This run uses the IHP SG13G2 PDK with a modified .lib file. The gates' delay, capacitance and power values were changed, so the results differ from those of the original IHP SG13G2. The other PDK files (.lef, .gds, wire RC) are unchanged.

$ cat config.mk
export PLATFORM = ihp-sg13g2
export DESIGN_NAME = baud_prescaler_flat
export DESIGN_NICKNAME = d
export VERILOG_FILES = /design/src/rtl/baud_prescaler_pkg.sv /design/src/rtl/baud_prescaler_if.sv /design/src/rtl/baud_prescaler_autobaud_meter.sv /design/src/rtl/baud_prescaler.sv /design/src/flat_wrapper.sv
export SDC_FILE = /design/constraint.sdc
export NUM_CORES = 1
export LEC_CHECK = 0
export BUFFER_PORTS_ARGS = -buffer_cell sg13g2_buf_4
export CELL_PAD_IN_SITES_DETAIL_PLACEMENT = 2
export CELL_PAD_IN_SITES_GLOBAL_PLACEMENT = 2
export CORE_UTILIZATION = 45
export DETAILED_ROUTE_END_ITERATION = 7
export HOLD_SLACK_MARGIN = 0.03
export LIB_FILES = /design/modified/sg13g2_stdcell_typ_1p20V_25C.lib
export PLACE_DENSITY_LB_ADDON = 0.1
export SLEW_MARGIN = 25
export SYNTH_ARGS = -nofsm -noshare
export SYNTH_HDL_FRONTEND = slang
export SYNTH_SLANG_ARGS = --single-unit
$ cat constraint.sdc
create_clock -name clk -period 6.46 [get_ports clk]
set_clock_uncertainty 0.1 [all_clocks]
set_input_delay 0.646 -clock clk [delete_from_list [all_inputs] [get_ports clk]]
set_output_delay 0.646 -clock clk [all_outputs]
set_load 0.01 [all_outputs]
$ cat src/rtl/baud_prescaler_pkg.sv
// Shared types and constants for the baud prescaler: autobaud state encoding,
// default widths and the millisecond / blink timing helpers.
package baud_prescaler_pkg;

  typedef enum logic [2:0] {
    ST_IDLE      = 3'd0,
    ST_WAIT_FALL = 3'd1,
    ST_MEASURE   = 3'd2,
    ST_LOCKED    = 3'd3,
    ST_FAIL      = 3'd4
  } ab_state_t;

  localparam int DIV_W_DEF      = 8;
  localparam int CNT_W_DEF      = 12;
  localparam int CAL_TIMEOUT_MS = 1000;

  function automatic int ms_cycles(input int clkrate);
    return clkrate / 1000;
  endfunction

  function automatic int blink_ms();
    return 500;
  endfunction

endpackage

$ cat src/rtl/baud_prescaler_if.sv
// Signal bundle between the prescaler and its surroundings; the slave modport
// is the prescaler side.
interface baud_prescaler_if
  import baud_prescaler_pkg::*;
#(
  parameter int DIV_W = DIV_W_DEF
) ();
  // cal_start and uart_tick are single-cycle pulses; everything else is level.
  logic             rx;
  logic             cal_start;
  logic             uart_tick;
  logic             uart_clk;
  logic             blink;
  logic             link;
  logic             locked;
  logic             cal_fail;
  logic [DIV_W-1:0] divisor;
  ab_state_t        state;

  modport master (
    output rx, cal_start,
    input  uart_tick, uart_clk, blink, link, locked, cal_fail, divisor, state
  );

  modport slave (
    input  rx, cal_start,
    output uart_tick, uart_clk, blink, link, locked, cal_fail, divisor, state
  );
endinterface

$ cat src/rtl/baud_prescaler_autobaud_meter.sv
// Autobaud: measures the shortest of PULSES rx low pulses and turns it into a
// baud divisor; falls back to the default divisor on timeout or overlong pulse.
module autobaud_meter
  import baud_prescaler_pkg::*;
#(
  parameter int OVERSAMPLE = 16,
  parameter int PULSES     = 4,
  parameter int DIV_W      = DIV_W_DEF,
  parameter int CNT_W      = CNT_W_DEF,
  parameter int DEF_DIV    = 13
) (
  input  logic             clk,
  input  logic             reset,
  input  logic             i_rx_s,
  input  logic             i_rx_d,
  input  logic             i_ms_tick,
  input  logic             i_cal_start,
  output logic [DIV_W-1:0] o_divisor_new,
  output logic             o_locked,
  output logic             o_cal_fail,
  output ab_state_t        o_state
);
  localparam int OS_SH = $clog2(OVERSAMPLE);
  localparam int D_MAX = (1 << DIV_W) - 1;
  localparam int PC_W  = $clog2(PULSES + 1);
  localparam int TO_W  = $clog2(CAL_TIMEOUT_MS);

  ab_state_t        r_state;
  logic [CNT_W-1:0] r_width;
  logic [CNT_W-1:0] r_min;
  logic [PC_W-1:0]  r_pulses;
  logic [TO_W-1:0]  r_to;
  logic [DIV_W-1:0] r_div_new;
  logic             r_locked;
  logic             r_cal_fail;

  logic             w_fall;
  logic             w_rise;
  logic [CNT_W-1:0] w_min_next;
  logic [31:0]      w_sh32;
  logic [DIV_W-1:0] w_div_calc;

  assign w_fall     = ~i_rx_s & i_rx_d;
  assign w_rise     = i_rx_s & ~i_rx_d;
  assign w_min_next = (r_width < r_min) ? r_width : r_min;
  assign w_sh32     = 32'(r_min) >> OS_SH;

  // Divisor is clamped to [2, 2^DIV_W-1] so the baud counter always wraps.
  always_comb begin
    w_div_calc = DIV_W'(w_sh32);
    if (w_sh32 < 32'd2)               w_div_calc = DIV_W'(2);
    else if (w_sh32 > 32'(D_MAX))     w_div_calc = DIV_W'(D_MAX);
  end

  always_ff @(posedge clk or posedge reset) begin
    if (reset) begin
      r_state    <= ST_IDLE;
      r_width    <= '0;
      r_min      <= '0;
      r_pulses   <= '0;
      r_to       <= '0;
      r_div_new  <= DIV_W'(DEF_DIV);
      r_locked   <= 1'b0;
      r_cal_fail <= 1'b0;
    end else if (i_cal_start) begin
      r_state    <= ST_WAIT_FALL;
      r_min      <= '1;
      r_pulses   <= '0;
      r_to       <= '0;
      r_locked   <= 1'b0;
      r_cal_fail <= 1'b0;
    end else begin
      case (r_state)
        ST_IDLE: ;
        ST_WAIT_FALL: begin
          if (w_fall) begin
            r_state <= ST_MEASURE;
            r_width <= CNT_W'(1);
          end else if (i_ms_tick) begin
            if (r_to == TO_W'(CAL_TIMEOUT_MS - 1)) r_state <= ST_FAIL;
            else                                   r_to    <= r_to + TO_W'(1);
          end
        end
        ST_MEASURE: begin
          if (w_rise) begin
            r_min    <= w_min_next;
            r_pulses <= r_pulses + PC_W'(1);
            r_to     <= '0;
            if (r_pulses == PC_W'(PULSES - 1)) r_state <= ST_LOCKED;
            else                               r_state <= ST_WAIT_FALL;
          end else if (r_width == '1) begin
            r_state <= ST_FAIL;
          end else if (!i_rx_s) begin
            r_width <= r_width + CNT_W'(1);
          end
        end
        ST_LOCKED: begin
          r_locked  <= 1'b1;
          r_div_new <= w_div_calc;
        end
        ST_FAIL: begin
          r_cal_fail <= 1'b1;
          r_div_new  <= DIV_W'(DEF_DIV);
        end
        default: r_state <= ST_IDLE;
      endcase
    end
  end

  assign o_divisor_new = r_div_new;
  assign o_locked      = r_locked;
  assign o_cal_fail    = r_cal_fail;
  assign o_state       = r_state;

endmodule

$ cat src/rtl/baud_prescaler.sv
// Oversampling baud tick/clock generator with blink, rx link indicator and
// run-time autobaud; divisor changes are applied only at a baud-counter wrap.
module baud_prescaler
  import baud_prescaler_pkg::*;
#(
  parameter int CLKRATE    = 12_000_000,
  parameter int BAUDRATE   = 57_600,
  parameter int OVERSAMPLE = 16,
  parameter int LINK_MS    = 64,
  parameter int PULSES     = 4,
  parameter int DIV_W      = DIV_W_DEF,
  parameter int CNT_W      = CNT_W_DEF
) (
  input  logic             clk,
  input  logic             reset,
  baud_prescaler_if.slave  bus
);
  localparam int DIVISOR = CLKRATE / BAUDRATE / OVERSAMPLE;
  localparam int MS_CYC  = ms_cycles(CLKRATE);
  localparam int MS_W    = $clog2(MS_CYC + 1);
  localparam int BL_MS   = blink_ms();
  localparam int BL_W    = $clog2(BL_MS + 1);
  localparam int LK_W    = $clog2(LINK_MS + 1);

  logic             r_rx_m, r_rx_s, r_rx_d;
  logic [DIV_W-1:0] r_cnt;
  logic [DIV_W-1:0] r_divisor;
  logic             r_tick, r_uclk;
  logic [MS_W-1:0]  r_ms_cnt;
  logic             r_ms_tick;
  logic [BL_W-1:0]  r_bl_cnt;
  logic             r_blink;
  logic [LK_W-1:0]  r_link_cnt;
  logic             r_link;

  logic             w_edge;
  logic [DIV_W-1:0] w_div_new;
  logic             w_locked, w_cal_fail;
  ab_state_t        w_state;

  assign w_edge = r_rx_s ^ r_rx_d;

  // Synchroniser resets to the idle line level so reset release is not an edge.
  always_ff @(posedge clk or posedge reset) begin
    if (reset) begin
      r_rx_m <= 1'b1;
      r_rx_s <= 1'b1;
      r_rx_d <= 1'b1;
    end else begin
      r_rx_m <= bus.rx;
      r_rx_s <= r_rx_m;
      r_rx_d <= r_rx_s;
    end
  end

  always_ff @(posedge clk or posedge reset) begin
    if (reset) begin
      r_cnt     <= '0;
      r_divisor <= DIV_W'(DIVISOR);
      r_tick    <= 1'b0;
      r_uclk    <= 1'b0;
    end else begin
      r_tick <= (r_cnt == '0);
      r_uclk <= (r_cnt < (r_divisor >> 1));
      if (r_cnt == '0) begin
        r_divisor <= w_div_new;
        r_cnt     <= w_div_new - DIV_W'(1);
      end else begin
        r_cnt <= r_cnt - DIV_W'(1);
      end
    end
  end

  always_ff @(posedge clk or posedge reset) begin
    if (reset) begin
      r_ms_cnt  <= '0;
      r_ms_tick <= 1'b0;
      r_bl_cnt  <= '0;
      r_blink   <= 1'b0;
    end else begin
      if (r_ms_cnt == MS_W'(MS_CYC - 1)) begin
        r_ms_cnt  <= '0;
        r_ms_tick <= 1'b1;
      end else begin
        r_ms_cnt  <= r_ms_cnt + MS_W'(1);
        r_ms_tick <= 1'b0;
      end
      if (r_ms_tick) begin
        if (r_bl_cnt == BL_W'(BL_MS - 1)) begin
          r_bl_cnt <= '0;
          r_blink  <= ~r_blink;
        end else begin
          r_bl_cnt <= r_bl_cnt + BL_W'(1);
        end
      end
    end
  end

  // An edge coinciding with ms_tick reloads rather than decrements.
  always_ff @(posedge clk or posedge reset) begin
    if (reset) begin
      r_link_cnt <= '0;
      r_link     <= 1'b0;
    end else begin
      if (w_edge)                               r_link_cnt <= LK_W'(LINK_MS);
      else if (r_ms_tick && r_link_cnt != '0)   r_link_cnt <= r_link_cnt - LK_W'(1);
      r_link <= (r_link_cnt != '0);
    end
  end

  autobaud_meter #(
    .OVERSAMPLE (OVERSAMPLE),
    .PULSES     (PULSES),
    .DIV_W      (DIV_W),
    .CNT_W      (CNT_W),
    .DEF_DIV    (DIVISOR)
  ) u_meter (
    .clk           (clk),
    .reset         (reset),
    .i_rx_s        (r_rx_s),
    .i_rx_d        (r_rx_d),
    .i_ms_tick     (r_ms_tick),
    .i_cal_start   (bus.cal_start),
    .o_divisor_new (w_div_new),
    .o_locked      (w_locked),
    .o_cal_fail    (w_cal_fail),
    .o_state       (w_state)
  );

  assign bus.uart_tick = r_tick;
  assign bus.uart_clk  = r_uclk;
  assign bus.blink     = r_blink;
  assign bus.link      = r_link;
  assign bus.locked    = w_locked;
  assign bus.cal_fail  = w_cal_fail;
  assign bus.divisor   = r_divisor;
  assign bus.state     = w_state;

endmodule

$ cat src/flat_wrapper.sv
// flat-port wrapper written by rule: the top's interface ports become plain ports
module baud_prescaler_flat import baud_prescaler_pkg::*;
#(
  parameter int CLKRATE    = 12_000_000,
  parameter int BAUDRATE   = 57_600,
  parameter int OVERSAMPLE = 16,
  parameter int LINK_MS    = 64,
  parameter int PULSES     = 4,
  parameter int DIV_W      = DIV_W_DEF,
  parameter int CNT_W      = CNT_W_DEF
)
  (clk, reset, bus_rx, bus_cal_start, bus_uart_tick, bus_uart_clk, bus_blink, bus_link, bus_locked, bus_cal_fail, bus_divisor, bus_state);
  baud_prescaler_if #(.DIV_W(DIV_W)) bus_i ();
  input  logic clk;
  input  logic reset;
  input wire logic [$bits(bus_i.rx)-1:0] bus_rx;
  input wire logic [$bits(bus_i.cal_start)-1:0] bus_cal_start;
  output wire logic [$bits(bus_i.uart_tick)-1:0] bus_uart_tick;
  output wire logic [$bits(bus_i.uart_clk)-1:0] bus_uart_clk;
  output wire logic [$bits(bus_i.blink)-1:0] bus_blink;
  output wire logic [$bits(bus_i.link)-1:0] bus_link;
  output wire logic [$bits(bus_i.locked)-1:0] bus_locked;
  output wire logic [$bits(bus_i.cal_fail)-1:0] bus_cal_fail;
  output wire logic [$bits(bus_i.divisor)-1:0] bus_divisor;
  output wire logic [$bits(bus_i.state)-1:0] bus_state;
  assign bus_i.rx = bus_rx;
  assign bus_i.cal_start = bus_cal_start;
  assign bus_uart_tick = bus_i.uart_tick;
  assign bus_uart_clk = bus_i.uart_clk;
  assign bus_blink = bus_i.blink;
  assign bus_link = bus_i.link;
  assign bus_locked = bus_i.locked;
  assign bus_cal_fail = bus_i.cal_fail;
  assign bus_divisor = bus_i.divisor;
  assign bus_state = bus_i.state;
  baud_prescaler #(.CLKRATE(CLKRATE), .BAUDRATE(BAUDRATE), .OVERSAMPLE(OVERSAMPLE), .LINK_MS(LINK_MS), .PULSES(PULSES), .DIV_W(DIV_W), .CNT_W(CNT_W)) u_core (.clk(clk), .reset(reset), .bus(bus_i));
endmodule
$ cat ihp-sg13g2_excerpts/config.mk
# Excerpt of ihp-sg13g2/config.mk
# The design's config.mk overrides what is set with ?=.
export DONT_USE_CELLS += \
sg13g2_lgcp_1 \
sg13g2_sighold \
sg13g2_slgcp_1 \
sg13g2_dfrbp_2
export MIN_ROUTING_LAYER    ?= Metal2
export MAX_ROUTING_LAYER    ?= Metal5
$ cat ihp-sg13g2_excerpts/tech.lef
# Excerpt of ihp-sg13g2/lef/sg13g2_tech.lef
LAYER Metal2
  TYPE ROUTING ;
  DIRECTION VERTICAL ;
  PITCH 0.48 ;
  WIDTH 0.20 ;
END Metal2
LAYER Metal3
  TYPE ROUTING ;
  DIRECTION HORIZONTAL ;
  PITCH 0.42 ;
  WIDTH 0.20 ;
END Metal3
LAYER Metal4
  TYPE ROUTING ;
  DIRECTION VERTICAL ;
  PITCH 0.48 ;
  WIDTH 0.20 ;
END Metal4
LAYER Metal5
  TYPE ROUTING ;
  DIRECTION HORIZONTAL ;
  PITCH 0.42 ;
  WIDTH 0.20 ;
END Metal5
# Excerpt of ihp-sg13g2/lef/sg13g2_stdcell.lef
SITE CoreSite
  CLASS CORE ;
  SIZE 0.48 BY 3.78 ;
END CoreSite
$ cat ihp-sg13g2_excerpts/setRC.tcl
# Excerpt of ihp-sg13g2/setRC.tcl
# Resistance in kohm and capacitance in pF, per um of wire. Final timing uses extracted values instead.
set_layer_rc -layer Metal2 -resistance 2.53519E-03 -capacitance 1.69121E-04
set_layer_rc -layer Metal3 -resistance 1.54329E-03 -capacitance 1.82832E-04
set_layer_rc -layer Metal4 -resistance 6.31424E-04 -capacitance 1.66454E-04
set_layer_rc -layer Metal5 -resistance 6.84051E-04 -capacitance 8.57431E-05
set_wire_rc -signal -resistance 2.07259E-03 -capacitance 1.73072E-04
set_wire_rc -clock -resistance 2.48603E-03 -capacitance 1.44812E-04
$ cat ihp-sg13g2_excerpts/modified/cells.lib
/* Modified .lib (not the original IHP SG13G2 values) */
/* An excerpt, not the whole library; the values are the modified ones that the flow read. Cells:
   for some kinds of gate, the type with the most total area after synthesis of run 1. Some cells of
   the worst setup path after synthesis of run 1 are included. Some of that path's arcs have their
   delay table, with only the index points near the path's slews and loads. Of an arc's conditions,
   only those that set its delay on the path are kept. The other tables are samples, cut to their
   first index points. Everything else is left out. */
/* /design/modified/sg13g2_stdcell_typ_1p20V_25C.lib (modified) */
library (sg13g2_stdcell_typ_1p20V_25C) {
  delay_model : table_lookup;
  capacitive_load_unit (1,pf);
  leakage_power_unit : "1pW";
  time_unit : "1ns";
  voltage_unit : "1V";
  input_threshold_pct_fall : 50;
  input_threshold_pct_rise : 50;
  nom_voltage : 1.2;
  output_threshold_pct_fall : 50;
  output_threshold_pct_rise : 50;
  slew_lower_threshold_pct_fall : 20;
  slew_lower_threshold_pct_rise : 20;
  slew_upper_threshold_pct_fall : 80;
  slew_upper_threshold_pct_rise : 80;
  power_lut_template (POWER_7x7ds1) {
    variable_1 : input_transition_time;
    variable_2 : total_output_net_capacitance;
  }
  lu_table_template (TIMING_DELAY_7x7ds1) {
    variable_1 : input_net_transition;
    variable_2 : total_output_net_capacitance;
  }
  power_lut_template (passive_POWER_7x1ds1) {
    variable_1 : input_transition_time;
  }
  cell (sg13g2_a21oi_1) {
    area : 9.072;
    cell_leakage_power : 248.415;
    pin (Y) {
      direction : "output";
      function : "!((A1*A2)+B1)";
      timing () {
        related_pin : "A1";
        timing_sense : negative_unate;
        timing_type : combinational;
        cell_rise (TIMING_DELAY_7x7ds1) {
          index_1 ("0.0186, 0.0966");
          index_2 ("0.001, 0.0234");
          values ( \
            "0.0375282, 0.142962", \
            "0.0581182, 0.16893" \
          );
        }
      }
    }
    pin (A1) {
      direction : "input";
      capacitance : 0.00364684;
    }
    pin (A2) {
      direction : "input";
      capacitance : 0.00368988;
    }
    pin (B1) {
      direction : "input";
      capacitance : 0.00348273;
    }
  }
  cell (sg13g2_and2_1) {
    area : 9.072;
    cell_leakage_power : 169.26;
    pin (X) {
      direction : "output";
      function : "(A*B)";
      timing () {
        related_pin : "B";
        timing_sense : positive_unate;
        timing_type : combinational;
        cell_rise (TIMING_DELAY_7x7ds1) {
          index_1 ("0.0186, 0.0966, 0.174");
          index_2 ("0.001, 0.0234, 0.039");
          values ( \
            "0.061652, 0.121545, 0.159468", \
            "0.0885503, 0.14913, 0.187102", \
            "0.106888, 0.16851, 0.206532" \
          );
        }
      }
    }
    pin (A) {
      direction : "input";
      capacitance : 0.00294937;
    }
    pin (B) {
      direction : "input";
      capacitance : 0.0029419;
    }
  }
  cell (sg13g2_buf_1) {
    area : 7.2576;
    cell_leakage_power : 155.547;
    pin (X) {
      direction : "output";
      function : "A";
      timing () {
        related_pin : "A";
        timing_sense : positive_unate;
        timing_type : combinational;
        cell_rise (TIMING_DELAY_7x7ds1) {
          index_1 ("0.0186, 0.0966, 0.174");
          index_2 ("0.001, 0.0234, 0.039");
          values ( \
            "0.0616291, 0.142991, 0.197025", \
            "0.102888, 0.185043, 0.239165", \
            "0.128697, 0.211766, 0.265785" \
          );
        }
        cell_fall (TIMING_DELAY_7x7ds1) {
          index_1 ("0.0186, 0.0966");
          index_2 ("0.001, 0.0234");
          values ( \
            "0.0653459, 0.133785", \
            "0.105997, 0.176249" \
          );
        }
      }
    }
    pin (A) {
      direction : "input";
      capacitance : 0.00258026;
    }
  }
  cell (sg13g2_dfrbpq_1) {
    area : 48.9888;
    cell_leakage_power : 867.877;
    pin (Q) {
      direction : "output";
      function : "IQ";
      timing () {
        related_pin : "CLK";
        timing_sense : non_unate;
        timing_type : rising_edge;
        cell_rise (TIMING_DELAY_7x7ds1) {
          index_1 ("0.0186, 0.0966");
          index_2 ("0.001, 0.0234");
          values ( \
            "0.192264, 0.272514", \
            "0.238476, 0.319433" \
          );
        }
      }
    }
    pin (CLK) {
      direction : "input";
      capacitance : 0.00274198;
      internal_power () {
        rise_power (passive_POWER_7x1ds1) {
          index_1 ("0.0186, 0.0966, 0.174");
          values ( \
            "0.0169016, 0.0163106, 0.016351" \
          );
        }
      }
    }
    pin (D) {
      direction : "input";
      capacitance : 0.00140542;
    }
    pin (RESET_B) {
      direction : "input";
      capacitance : 0.00503579;
    }
    ff (IQ,IQN) {
      clear : "RESET_B'";
      clocked_on : "CLK";
      next_state : "D";
    }
  }
  cell (sg13g2_inv_1) {
    area : 5.4432;
    cell_leakage_power : 100.175;
    pin (Y) {
      direction : "output";
      function : "!(A)";
      timing () {
        related_pin : "A";
        timing_sense : negative_unate;
        timing_type : combinational;
        cell_rise (TIMING_DELAY_7x7ds1) {
          index_1 ("0.0186, 0.0966, 0.174");
          index_2 ("0.001, 0.0234");
          values ( \
            "0.0236494, 0.0976314", \
            "0.0458084, 0.146486", \
            "0.0568782, 0.185185" \
          );
        }
      }
    }
    pin (A) {
      direction : "input";
      capacitance : 0.00341227;
    }
  }
  cell (sg13g2_mux2_1) {
    area : 18.144;
    cell_leakage_power : 379.362;
    pin (X) {
      direction : "output";
      function : "(!S*A0)+(S*A1)";
      timing () {
        related_pin : "A0";
        timing_sense : positive_unate;
        timing_type : combinational;
        cell_rise (TIMING_DELAY_7x7ds1) {
          index_1 ("0.0186, 0.0966");
          index_2 ("0.001, 0.0234, 0.039");
          values ( \
            "0.0878716, 0.166418, 0.21579", \
            "0.127371, 0.206288, 0.255768" \
          );
        }
      }
    }
    pin (A0) {
      direction : "input";
      capacitance : 0.00272494;
    }
    pin (A1) {
      direction : "input";
      capacitance : 0.00282692;
    }
    pin (S) {
      direction : "input";
      capacitance : 0.0049493;
    }
  }
  cell (sg13g2_nand2_1) {
    area : 7.2576;
    cell_leakage_power : 144.617;
    pin (Y) {
      direction : "output";
      function : "!(A*B)";
      timing () {
        related_pin : "A";
        timing_sense : negative_unate;
        timing_type : combinational;
        cell_rise (TIMING_DELAY_7x7ds1) {
          index_1 ("0.0186, 0.0966");
          index_2 ("0.001, 0.0234");
          values ( \
            "0.0149939, 0.0573278", \
            "0.0288457, 0.0854786" \
          );
        }
      }
      internal_power () {
        related_pin : "B";
        rise_power (POWER_7x7ds1) {
          index_1 ("0.0186, 0.0966");
          index_2 ("0.001, 0.0234");
          values ( \
            "0.00262787, 0.00282663", \
            "0.00242235, 0.00264324" \
          );
        }
      }
    }
    pin (A) {
      direction : "input";
      capacitance : 0.00242418;
    }
    pin (B) {
      direction : "input";
      capacitance : 0.00250162;
    }
  }
  cell (sg13g2_nor2_1) {
    area : 7.2576;
    cell_leakage_power : 166.676;
    pin (Y) {
      direction : "output";
      function : "!(A+B)";
      timing () {
        related_pin : "B";
        timing_sense : negative_unate;
        timing_type : combinational;
        cell_rise (TIMING_DELAY_7x7ds1) {
          index_1 ("0.0186, 0.0966, 0.174");
          index_2 ("0.001, 0.0234");
          values ( \
            "0.0290638, 0.137665", \
            "0.047821, 0.166614", \
            "0.0579528, 0.193888" \
          );
        }
      }
    }
    pin (A) {
      direction : "input";
      capacitance : 0.0026758;
    }
    pin (B) {
      direction : "input";
      capacitance : 0.00256877;
    }
  }
  cell (sg13g2_o21ai_1) {
    area : 9.072;
    cell_leakage_power : 163.366;
    pin (Y) {
      direction : "output";
      function : "!((A1+A2)*B1)";
      timing () {
        related_pin : "B1";
        timing_sense : negative_unate;
        timing_type : combinational;
        when : "(!A1 * A2)";
        cell_fall (TIMING_DELAY_7x7ds1) {
          index_1 ("0.0186, 0.0966, 0.174");
          index_2 ("0.001, 0.0234");
          values ( \
            "0.0238154, 0.0978284", \
            "0.0400286, 0.128626", \
            "0.0486381, 0.154953" \
          );
        }
      }
      internal_power () {
        related_pin : "B1";
        rise_power (POWER_7x7ds1) {
          index_1 ("0.0186, 0.0966, 0.174");
          index_2 ("0.001, 0.0234, 0.039");
          values ( \
            "0.00305527, 0.00398177, 0.00396802", \
            "0.00277858, 0.00355597, 0.00362627", \
            "0.00304608, 0.003295, 0.00354099" \
          );
        }
      }
    }
    pin (A1) {
      direction : "input";
      capacitance : 0.00387728;
    }
    pin (A2) {
      direction : "input";
      capacitance : 0.00384169;
    }
    pin (B1) {
      direction : "input";
      capacitance : 0.00369107;
    }
  }
  cell (sg13g2_or2_1) {
    area : 9.072;
    cell_leakage_power : 187.279;
    pin (X) {
      direction : "output";
      function : "(A+B)";
      timing () {
        related_pin : "A";
        timing_sense : positive_unate;
        timing_type : combinational;
        cell_rise (TIMING_DELAY_7x7ds1) {
          index_1 ("0.0186, 0.0966");
          index_2 ("0.001, 0.0234, 0.039");
          values ( \
            "0.0484754, 0.105213, 0.142566", \
            "0.0804361, 0.137624, 0.175022" \
          );
        }
      }
    }
    pin (A) {
      direction : "input";
      capacitance : 0.00227125;
    }
    pin (B) {
      direction : "input";
      capacitance : 0.00211335;
    }
  }
  cell (sg13g2_xnor2_1) {
    area : 14.5152;
    cell_leakage_power : 414.854;
    pin (Y) {
      direction : "output";
      function : "!(A^B)";
      timing () {
        related_pin : "A";
        timing_sense : non_unate;
        timing_type : combinational;
        cell_rise (TIMING_DELAY_7x7ds1) {
          index_1 ("0.0186, 0.0966");
          index_2 ("0.001, 0.0234");
          values ( \
            "0.0565719, 0.193872", \
            "0.0852153, 0.227326" \
          );
        }
      }
    }
    pin (A) {
      direction : "input";
      capacitance : 0.00494718;
    }
    pin (B) {
      direction : "input";
      capacitance : 0.00447771;
    }
  }
}
The following results are with the modified .lib, not the original.
# After elaboration in Yosys (flattened, before gate mapping)
# Index checks and enable logic that the tools add are counted.
[totals] in_bits=4 reg_bits=104 out_inout_bits=17
[op_classes] add_sub_neg=8 n_mux=39 n_reduce_logical=21 bitwise=7 n_eq_ne=21 order_cmp=4
[op_table] operator="two-way mux 12 bit" n=8
[op_table] operator="two-way mux 10 bit" n=5
[op_table] operator="two-way mux 3 bit" n=9
[op_table] operator="two-way mux 8 bit" n=3
[op_table] operator="case mux 12 bit (2 select lines)" n=1
[op_table] operator="case mux 10 bit (2 select lines)" n=1
[op_table] operator="case mux 8 bit (2 select lines)" n=1
[op_table] operator="nonzero test 2 bit" n=8
[op_table] operator="subtractor 8 x 1 -> 8 bit (second input constant)" n=2
[op_table] operator="adder 14 x 1 -> 14 bit (second input constant)" n=1
[op_table] operator="equality test 14 bit (second input constant)" n=1
[op_table] operator="two-way mux 14 bit" n=1
[op_table] operator="two-way mux 7 bit" n=2
[op_table] operator="adder 12 x 1 -> 12 bit (second input constant)" n=1
[op_table] operator="equality test 12 bit (second input constant)" n=1
[op_table] operator="< comparator 12 bit" n=1
[op_table] operator="adder 10 x 1 -> 10 bit (second input constant)" n=1
[op_table] operator="equality test 10 bit (second input constant)" n=1
[op_table] operator="adder 9 x 1 -> 9 bit (second input constant)" n=1
[op_table] operator="equality test 3 x 2 -> 1 bit (second input constant)" n=3
[op_table] operator="equality test 9 bit (second input constant)" n=1
[op_table] operator="two-way mux 9 bit" n=1
[op_table] operator="inequality test 3 bit (second input constant)" n=3
[op_table] operator="case mux 3 bit (3 select lines)" n=1
[op_table] operator="28 further kinds" n=42

# Depth between registers and ports, before layout
# Gate-level depths: netlist of run 1.
[depth] depth_word=6 mapped_depth=10

# Modules after synthesis
# Synthesis of run 1 repeated with hierarchy kept, for this count alone.
[unflattened] hier_cells=571 hier_area_um2=9677.6
[by_module_without_submodules] module="autobaud_meter" seq_area_each_um2=2449.4 instances=1 cells_each=323 area_each_um2=5103.6
[by_module_without_submodules] module="baud_prescaler" seq_area_each_um2=2645.4 instances=1 cells_each=248 area_each_um2=4574.0

# Worst setup path after synthesis of run 1
# No wires, ideal clock.
[synth_timing] path_type="input-to-reg" startpoint="in bus_cal_start" endpoint="reg u_core.u_meter.r_width[10]" cell_stages=9 t_required_ns=6.210 setup_time_ns=0.150 path_slack_ns=4.827 path_buffers=3 arrival_ns=1.383 cell_sequence="buf_1 > nor2_1 > and2_1 > and2_1 > buf_1 > o21ai_1 > buf_8 > o21ai_1 > o21ai_1"
[synth_between] elab_chain_len=2
[synth_lines] item="start: declaration" line_no="flat_wrapper.sv:17" text="input wire logic [$bits(bus_i.cal_start)-1:0] bus_cal_start;"
[synth_lines] item="NOT 1 bit (no source line)"
[synth_lines] item="AND reduction 6 bit (no source line)"
[synth_lines] item="end signal: assignment" line_no="baud_prescaler_autobaud_meter.sv:94" text="r_width <= r_width + CNT_W'(1);"
[synth_lines] item="end: declaration" line_no="baud_prescaler_autobaud_meter.sv:29" text="logic [CNT_W-1:0] r_width;"
# Every way passes these cells.
# A chain may end at the register's enable or synchronous reset.

# Use of the excerpt's cells after synthesis of run 1
[synth_cell_usage] cell_type="dfrbpq_1" n=104 total_area_um2=5094.8
[synth_cell_usage] cell_type="o21ai_1" n=62 total_area_um2=562.5
[synth_cell_usage] cell_type="nand2_1" n=60 total_area_um2=435.5
[synth_cell_usage] cell_type="nor2_1" n=50 total_area_um2=362.9
[synth_cell_usage] cell_type="mux2_1" n=17 total_area_um2=308.4
[synth_cell_usage] cell_type="or2_1" n=29 total_area_um2=263.1
[synth_cell_usage] cell_type="xnor2_1" n=18 total_area_um2=261.3
[synth_cell_usage] cell_type="a21oi_1" n=21 total_area_um2=190.5
[synth_cell_usage] cell_type="buf_1" n=19 total_area_um2=137.9
[synth_cell_usage] cell_type="inv_1" n=25 total_area_um2=136.1
[synth_cell_usage] cell_type="and2_1" n=13 total_area_um2=117.9
[synth_cell_usage] cell_type="types not in the excerpt (22)" n=180 total_area_um2=2075.4
[synth_cell_usage] cell_type="total" n=598 total_area_um2=9946.3

# Cell delays on the worst setup path before layout of run 1
# No wires, ideal clock.
[synth_launch] path_type="input-to-reg" port_arrival_ns=0.6460
[synth_path_arcs] cell_type="buf_1" pins="A to X" edges="fall to fall" in_slew_ns=0.0000 fanout=6 output_load_pF=0.0143 cell_delay_ns=0.0959 out_arrival_ns=0.7419
[synth_path_arcs] cell_type="nor2_1" pins="B to Y" edges="fall to rise" in_slew_ns=0.0654 fanout=2 output_load_pF=0.0056 cell_delay_ns=0.0639 out_arrival_ns=0.8058
[synth_path_arcs] cell_type="and2_1" pins="B to X" edges="rise to rise" in_slew_ns=0.0595 fanout=2 output_load_pF=0.0068 cell_delay_ns=0.0912 out_arrival_ns=0.8971
[synth_path_arcs] cell_type="and2_1" pins="A to X" edges="rise to rise" in_slew_ns=0.0372 fanout=1 output_load_pF=0.0026 cell_delay_ns=0.0687 out_arrival_ns=0.9658
[synth_path_arcs] cell_type="buf_1" pins="A to X" edges="rise to rise" in_slew_ns=0.0224 fanout=5 output_load_pF=0.0165 cell_delay_ns=0.1199 out_arrival_ns=1.0856
[synth_path_arcs] cell_type="o21ai_1" pins="B1 to Y" edges="rise to fall" in_slew_ns=0.0945 fanout=1 output_load_pF=0.0096 cell_delay_ns=0.0735 out_arrival_ns=1.1591
[synth_path_arcs] cell_type="buf_8" pins="A to X" edges="fall to fall" in_slew_ns=0.0608 fanout=9 output_load_pF=0.0338 cell_delay_ns=0.1175 out_arrival_ns=1.2766
[synth_path_arcs] cell_type="o21ai_1" pins="A1 to Y" edges="fall to rise" in_slew_ns=0.0366 fanout=1 output_load_pF=0.0038 cell_delay_ns=0.0726 out_arrival_ns=1.3492
[synth_path_arcs] cell_type="o21ai_1" pins="B1 to Y" edges="rise to fall" in_slew_ns=0.0606 fanout=1 output_load_pF=0.0014 cell_delay_ns=0.0341 out_arrival_ns=1.3833
[synth_path_end] arrival_ns=1.3833 t_required_ns=6.2102 path_slack_ns=4.8268

The following results are with the modified .lib, not the original.
==> reports/results.txt, run 1 <==
outcome: finished with violations
failing checks: fanout limit
Die Y: 184 um
Max Cap Viol: 0
Detailed Routing Iterations Pass 1: 4
Synth Flop Type: dfrbpq_1
pre-CTS setup slack: 3560 ps
RSZ-0062 raised after global routing: no
Core ar.: 21,300 um^2
worst reg-to-reg path cell count: 8
Crit path largest cell delay: 320 ps
initial antenna violation count: 0
top cell type's share of synthesized area: 0.512
CTS max path bufs: 2
Port Buffers: 20
CP Capture Type: asynchronous set/reset pin
layout cell share with drive strength beyond 1: 0.0773
total net switching power: 0.000364 W
Via density: 6.59
Total Wirelength: 18,300 um
clock latency at the later pin of the worst-skew pair: 410 ps
sw frac: 0.152
DR WL Metal4: 232 um
Die ar.: 33,700 um^2
hold buffers post-CTS: 0
Setup violations, final: 0
crit path time final: 2420 ps
number of I/O pins: 21
clock share of power: 0.269
Vias: 4,264
synthesized cell area: 9950 um^2
Least-Margin Pin Slew: 366 ps
hold depth: 0
power density over the cells: 219 nW/um^2
Top delay family on crit path: buffers and inverters
design area: 11,000 um^2
final setup margin: 4040 ps
hold_sp: u_core.r_rx_m$_DFF_PP1_
CTS Root Cell: buf_8
first-pass GRT wire length: 30,000 um
CP Launch Point: reset
synth warn: 1
critical path data arrival time: 2480 ps
Worst Path Required: 6530 ps
H-tree depth: 4
clk sinks: 104
most common cell in the netlist: dfrbpq_1
Placed Instances: 622
GR Overflow Total: 0
Clock transition at path regs: 40 ps
mean area per synthesized cell: 16.6 um^2
Tot Pwr: 0.00240 W
Seq/Total Area, Yosys: 0.512
period utilization: 0.374
DRC violations left: 0
Hold Path Class: register to register
non-filler cells, final: 647
most common cell type on the critical path: buf_1
DRT iter0 DRCs: 199
library cells used by synthesis: 33
Critical-path top delay cell: buf_1
crit path cell chain: buf_4 > inv_1 > buf_1 > buf_1 > buf_1 > buf_1 > buf_1 > buf_1
leading area contributor after synthesis: dfrbpq_1
syn_nets: 602
CP Class: input port to asynchronous set/reset pin
Num CTS Buffers: 17
Critical R2R Launch: u_core.r_cnt[5]$_DFF_PP0_
dpl hpwl: 13,400 um
Area Overhead vs Synth: 10.4%
critical path buffer and inverter count: 8
gr usage total: 0.0759
Worst Setup Start Kind: input port
Routed WL per cell: 28.2 um
fmax: 0.414 GHz
Final ANT Viol Nets: 0
Antenna diodes: 0
endpoints failing hold: 0
Slew HR: 0.854
setup bufs post-CTS: 0
Lkg Pwr: 1580 nW
top cells by area, synth: dfrbpq_1 (51%), o21ai_1 (5.7%), nand2_1 (4.4%)
Post-synth top cells: dfrbpq_1 (104), o21ai_1 (62), nand2_1 (60)
Final Slew Violations: 0
#FFs+latches synth: 104
vias in the first global route: 4,610
Max rail drop VDD: 3.88 mV
Gate power share: 0.100
die width: 184 um
starting density of the core: 0.467
maximum number of pins on one net before global-route repair: 17
setup TNS: 0 ps
R2R setup slack: 4650 ps
nets: 645
Metal3 WL: 7530 um
GPL Wtd Cong: 0.448
internal power: 0.00203 W
sequential power share: 0.631
FF-to-FF End: u_core.r_cnt[7]$_DFF_PP0_
Gate Count Post-Synth: 598
max-fanout violation count: 1
n_taps: 0
Max FO, Critical Path: 8
row count: 38
CTS tree: done
hold endpoint: u_core.r_rx_s$_DFF_PP1_
WL Metal2: 10,500 um
placed instance area: 10,200 um^2
CTS-repair resized insts: 0
## worst register-to-register path: cells and delay by family (launching register included)
family	cells	stage delay, ps
compound gates	1	80
buf+inv	2	470
flops	1	290
mux	1	160
simple gates	4	570
## layout make-up
cell class              instances  area (um^2)
clock buffers                  25          822
fillers                      1312        10300
inverters                      26          143
multi-input cells             435         4360
flip-flops and latches        104         5090
repair buffers                 57          559
## layer usage
| layer | part of all wire | track usage | up-vias |
|---|---|---|---|
| Metal5 | 0 | 0 | - |
| Metal4 | 0.013 | 0.00213 | 0 |
| Metal3 | 0.41 | 0.109 | 33 |
| Metal2 | 0.58 | 0.203 | 2019 |
| Metal1 | - | - | 2212 |
## worst max path at each step
stage,depth (start not counted),endpoint,slack (ps)
after global routing,8,u_core.r_ms_cnt[2]$_DFF_PP0_,3820
after floorplan,1,u_core.bus.blink$_DFFE_PP0P_,3350
after global placement,8,u_core.r_ms_cnt[0]$_DFF_PP0_,3670
final,8,u_core.r_ms_cnt[2]$_DFF_PP0_,4040
after CTS,8,u_core.r_ms_cnt[2]$_DFF_PP0_,3980
after detailed placement,8,u_core.r_ms_cnt[2]$_DFF_PP0_,3560
## metrics by stage
stage,utilization,hold WS (ps)
after CTS,0.515,144
after global routing,0.515,157
after floorplan,-,127
after detailed placement,0.477,134
final,0.515,147
after global placement,0.477,131
## state kept, by name (all words and copies together) (netlist names), 3 cells and up
signal                        cells
u_core.r_bl_cnt                   9
u_core.u_meter.r_min             12
u_core.r_cnt                      8
u_core.bus.divisor                8
u_core.u_meter.r_width           12
u_core.r_link_cnt                 7
u_core.u_meter.r_pulses           3
u_core.u_meter.o_divisor_new      8
u_core.r_ms_cnt                  14
u_core.u_meter.r_to              10
u_core.u_meter.o_state            3
## cells in the final DEF, fill, tap and decap left out, types with 10 or more instances in the layout
master    instances
buf_16           16
xnor2_1          18
buf_4            20
nor2_1           50
mux2_1           17
buf_1            37
nand3_1          19
o21ai_1          62
or2_1            29
and2_1           13
dfrbpq_1        104
nand2_1          60
nand2b_1         24
nand4_1          10
xor2_1           17
nor3_1           13
inv_1            25
a21oi_1          21
a21o_1           11
nor2b_1          20
## power groups by stage
| stage | Sequential [W] | Clock, W | Combinational (W) |
|---|---|---|---|
| after floorplan | 0.00152 | 0 | 0.000181 |
| after global placement | 0.00153 | 0 | 0.000229 |
| after detailed placement | 0.00153 | 0 | 0.000239 |
| after CTS | 0.00152 | 0.000658 | 0.000243 |
| after global routing | 0.00152 | 0.000683 | 0.000266 |
| final | 0.00151 | 0.000646 | 0.000239 |
## logic make-up after synthesis
kind of cell           share of synthesized area
AO/OA/AOI/OAI                              0.109
multiplexers                              0.0310
flip-flops                                 0.512
AND/OR/NAND/NOR                            0.247
buffers and inverters                     0.0496
XOR/XNOR                                  0.0511
No activity file was read; power rests on OpenSTA's default activity.
==> run 2: changes to the inputs <==
--- a/config.mk
+++ b/config.mk
@@ -8,7 +8,7 @@
 export BUFFER_PORTS_ARGS = -buffer_cell sg13g2_buf_4
 export CELL_PAD_IN_SITES_DETAIL_PLACEMENT = 2
 export CELL_PAD_IN_SITES_GLOBAL_PLACEMENT = 2
-export CORE_UTILIZATION = 45
+export CORE_UTILIZATION = 42
 export DETAILED_ROUTE_END_ITERATION = 7
 export HOLD_SLACK_MARGIN = 0.03
 export LIB_FILES = /design/modified/sg13g2_stdcell_typ_1p20V_25C.lib
==> constraint.sdc (replaced) <==
create_clock -name clk -period 2.4 [get_ports clk]
set_clock_uncertainty 0.1 [all_clocks]
set_input_delay 0.24 -clock clk [delete_from_list [all_inputs] [get_ports clk]]
set_output_delay 0.24 -clock clk [all_outputs]
set_load 0.01 [all_outputs]
The following results are with the modified .lib, not the original.
==> run 2 against run 1 <==
  * The run still ends with fanout limit unresolved
  * First-iteration DRC count up 4.0%
  * Global-route usage down 0.39 points
  * Die area up 5.8%
  * Register-to-register slack worse by 4100 ps
  * Sequential cell count unchanged
  * Non-clock buffer count up 4
  * Design area up 0.50%
  * Cell count up 0.62%
  * Sequential power rose to 2.7 times the previous value
  * Routed wire length up 1.1%
  * Combinational power rose to 2.7 times the previous value
==> reports/results.txt, run 2 (synthesized netlist as in run 1, its figures left out) <==
clock latency at the later pin of the worst-skew pair: 410 ps (about the same)
WL Metal2: 10,800 um (+2.7%)
FF-to-FF End: u_core.u_meter.r_width[6]$_DFFE_PP0P_
Max Cap Viol: 0 (unchanged)
number of I/O pins: 21 (unchanged)
GR Overflow Total: 0 (unchanged)
row count: 40 (+5.3%)
R2R setup slack: 590 ps (-4060 ps)
crit path cell chain: and4_1 > and3_2 > nand4_1 > o21ai_1 > buf_1 > o21ai_1 > o21ai_1
Slew HR: 0.857 (+0.00256)
Die ar.: 35,700 um^2 (+5.8%)
CP Capture Type: register
hold depth: 0 (unchanged)
CTS Root Cell: buf_8
Worst Path Required: 2550 ps (-3980 ps)
Lkg Pwr: 1870 nW (+18%)
worst reg-to-reg path cell count: 7 (-1)
critical path data arrival time: 1960 ps (-520 ps)
CP Class: register to register
most common cell type on the critical path: o21ai_1
DRC violations left: 0 (unchanged)
Metal3 WL: 7470 um (-0.81%)
hold buffers post-CTS: 2 (+2)
Max rail drop VDD: 12.2 mV (+210%)
Setup violations, final: 0 (unchanged)
Largest register FFs: 14 (unchanged)
Worst Setup Start Kind: register
Least-Margin Pin Slew: 359 ps (-6.42 ps)
nets: 649 (+0.62%)
design area: 11,000 um^2 (+0.50%)
die width: 189 um (+2.8%)
Num CTS Buffers: 17 (unchanged)
CTS tree: done
hold endpoint: u_core.r_rx_s$_DFF_PP1_
Finished Core Util: 0.475 (-0.0402)
Max FO, Critical Path: 7 (-1)
fmax: 0.553 GHz
maximum number of pins on one net before global-route repair: 17 (unchanged)
setup TNS: 0 ps (unchanged)
DRT iter0 DRCs: 207 (+4.0%)
layout cell share with drive strength beyond 1: 0.0829 (+0.00567)
Critical R2R Launch: u_core.u_meter.r_width[1]$_DFFE_PP0P_
CTS-repair resized insts: 0 (unchanged)
Detailed Routing Iterations Pass 1: 4 (unchanged)
Vias: 4,252 (-0.28%)
Final ANT Viol Nets: 0 (unchanged)
first-pass GRT wire length: 30,200 um (+0.74%)
RSZ-0062 raised after global routing: no
setup bufs post-CTS: 0 (unchanged)
Crit path largest cell delay: 310 ps (about the same)
placed instance area: 10,200 um^2 (+0.21%)
gr usage total: 0.0721 (-0.00387)
largest registers: u_core.r_ms_cnt (14), u_core.u_meter.r_min (12), u_core.u_meter.r_width (12)
endpoints failing hold: 0 (unchanged)
commonest cells after routing, fill and taps aside: dfrbpq_1 (104), o21ai_1 (62), nand2_1 (60)
Total Wirelength: 18,500 um (+1.1%)
period utilization: 0.754
Routed WL per cell: 28.4 um (+0.43%)
clk sinks: 104 (unchanged)
n_taps: 0 (unchanged)
Hold Path Class: register to register
failing checks: fanout limit
initial antenna violation count: 0 (unchanged)
CTS max path bufs: 2 (unchanged)
Die Y: 189 um (+2.8%)
Via density: 6.53 (-0.89%)
FF+latch area: 5090 um^2 (unchanged)
max-fanout violation count: 1 (unchanged)
Critical-path top delay cell: dfrbpq_1
H-tree depth: 4 (unchanged)
Core ar.: 23,200 um^2 (+9.0%)
vias in the first global route: 4,580 (-0.65%)
power density over the cells: 585 nW/um^2 (+170%)
Antenna diodes: 0 (unchanged)
area of the multi-input gates: 4360 um^2 (unchanged)
Area Overhead vs Synth: 10.9%
Top reg by flops: u_core.r_ms_cnt
Clock transition at path regs: 40 ps (about the same)
crit path time final: 1810 ps
commonest non-fill, non-tap cell in the layout: dfrbpq_1
WHS: 145 ps (-1.10 ps)
outcome: finished with violations
starting density of the core: 0.428 (-0.0386)
dpl hpwl: 14,000 um (+5.2%)
GPL Wtd Cong: 0.446 (-0.33%)
DR WL Metal4: 206 um (-11%)
hold_sp: u_core.r_rx_m$_DFF_PP1_
Port Buffers: 20 (unchanged)
Fillers: 1,448 (+10%)
Final Slew Violations: 0 (unchanged)
## run 2: cell count changes in the layout (fill, tap and decap cells not counted), sizes merged
cell | previous run | this run
buf | 82 | 84
dlygate4sd3 | 0 | 2
## run 2: per-stage QoR
step                std cells  total power [W]  worst slack [ps]
global route              651          0.00664               449
finish                    651          0.00645               591
CTS                       651          0.00650               595
global placement          624          0.00473               758
detailed placement        624          0.00476               653
floorplan                 598          0.00455               720
## run 2: worst max-delay path: cells and delay by family, from the launching register on
| kind | cells | cell delay [ps] |
|---|---|---|
| AND/OR/NAND/NOR | 3 | 590 |
| AO/OA/AOI/OAI | 3 | 400 |
| flip-flops | 1 | 310 |
| buffers and inverters | 1 | 250 |
## run 2: worst max path at each step
stage,from,depth (start not counted),endpoint,slack [ps]
floorplan,reset,1,u_core.bus.blink$_DFFE_PP0P_,720
global placement,u_core.u_meter.r_width[2]$_DFFE_PP0P_,7,u_core.u_meter.r_min[4]$_DFFE_PP0P_,760
detailed placement,u_core.u_meter.r_width[2]$_DFFE_PP0P_,7,u_core.u_meter.r_min[4]$_DFFE_PP0P_,650
CTS,u_core.u_meter.r_width[0]$_DFFE_PP0P_,7,u_core.u_meter.r_width[6]$_DFFE_PP0P_,590
global route,u_core.u_meter.r_width[0]$_DFFE_PP0P_,7,u_core.u_meter.r_width[6]$_DFFE_PP0P_,450
finish,u_core.u_meter.r_width[1]$_DFFE_PP0P_,7,u_core.u_meter.r_width[6]$_DFFE_PP0P_,590
## run 2: routing by layer
layer,vias to the layer above,track usage,part of all wire
Metal1,2225,-,-
Metal2,1992,0.196,0.58
Metal3,35,0.103,0.40
Metal4,0,0,0.011
Metal5,-,0,0
## run 2: cell type report
type | count | area share
flip-flops and latches | 104 | 0.462
repair buffers | 61 | 0.0554
multi-input cells | 435 | 0.395
inverters | 26 | 0.0132
clock buffers | 25 | 0.0745
## run 2: power breakdown
group,switching [W],total (W),internal (W)
clock network,0.000530,0.00174,0.00121
logic,0.000296,0.000646,0.000349
registers,0.000143,0.00407,0.00392
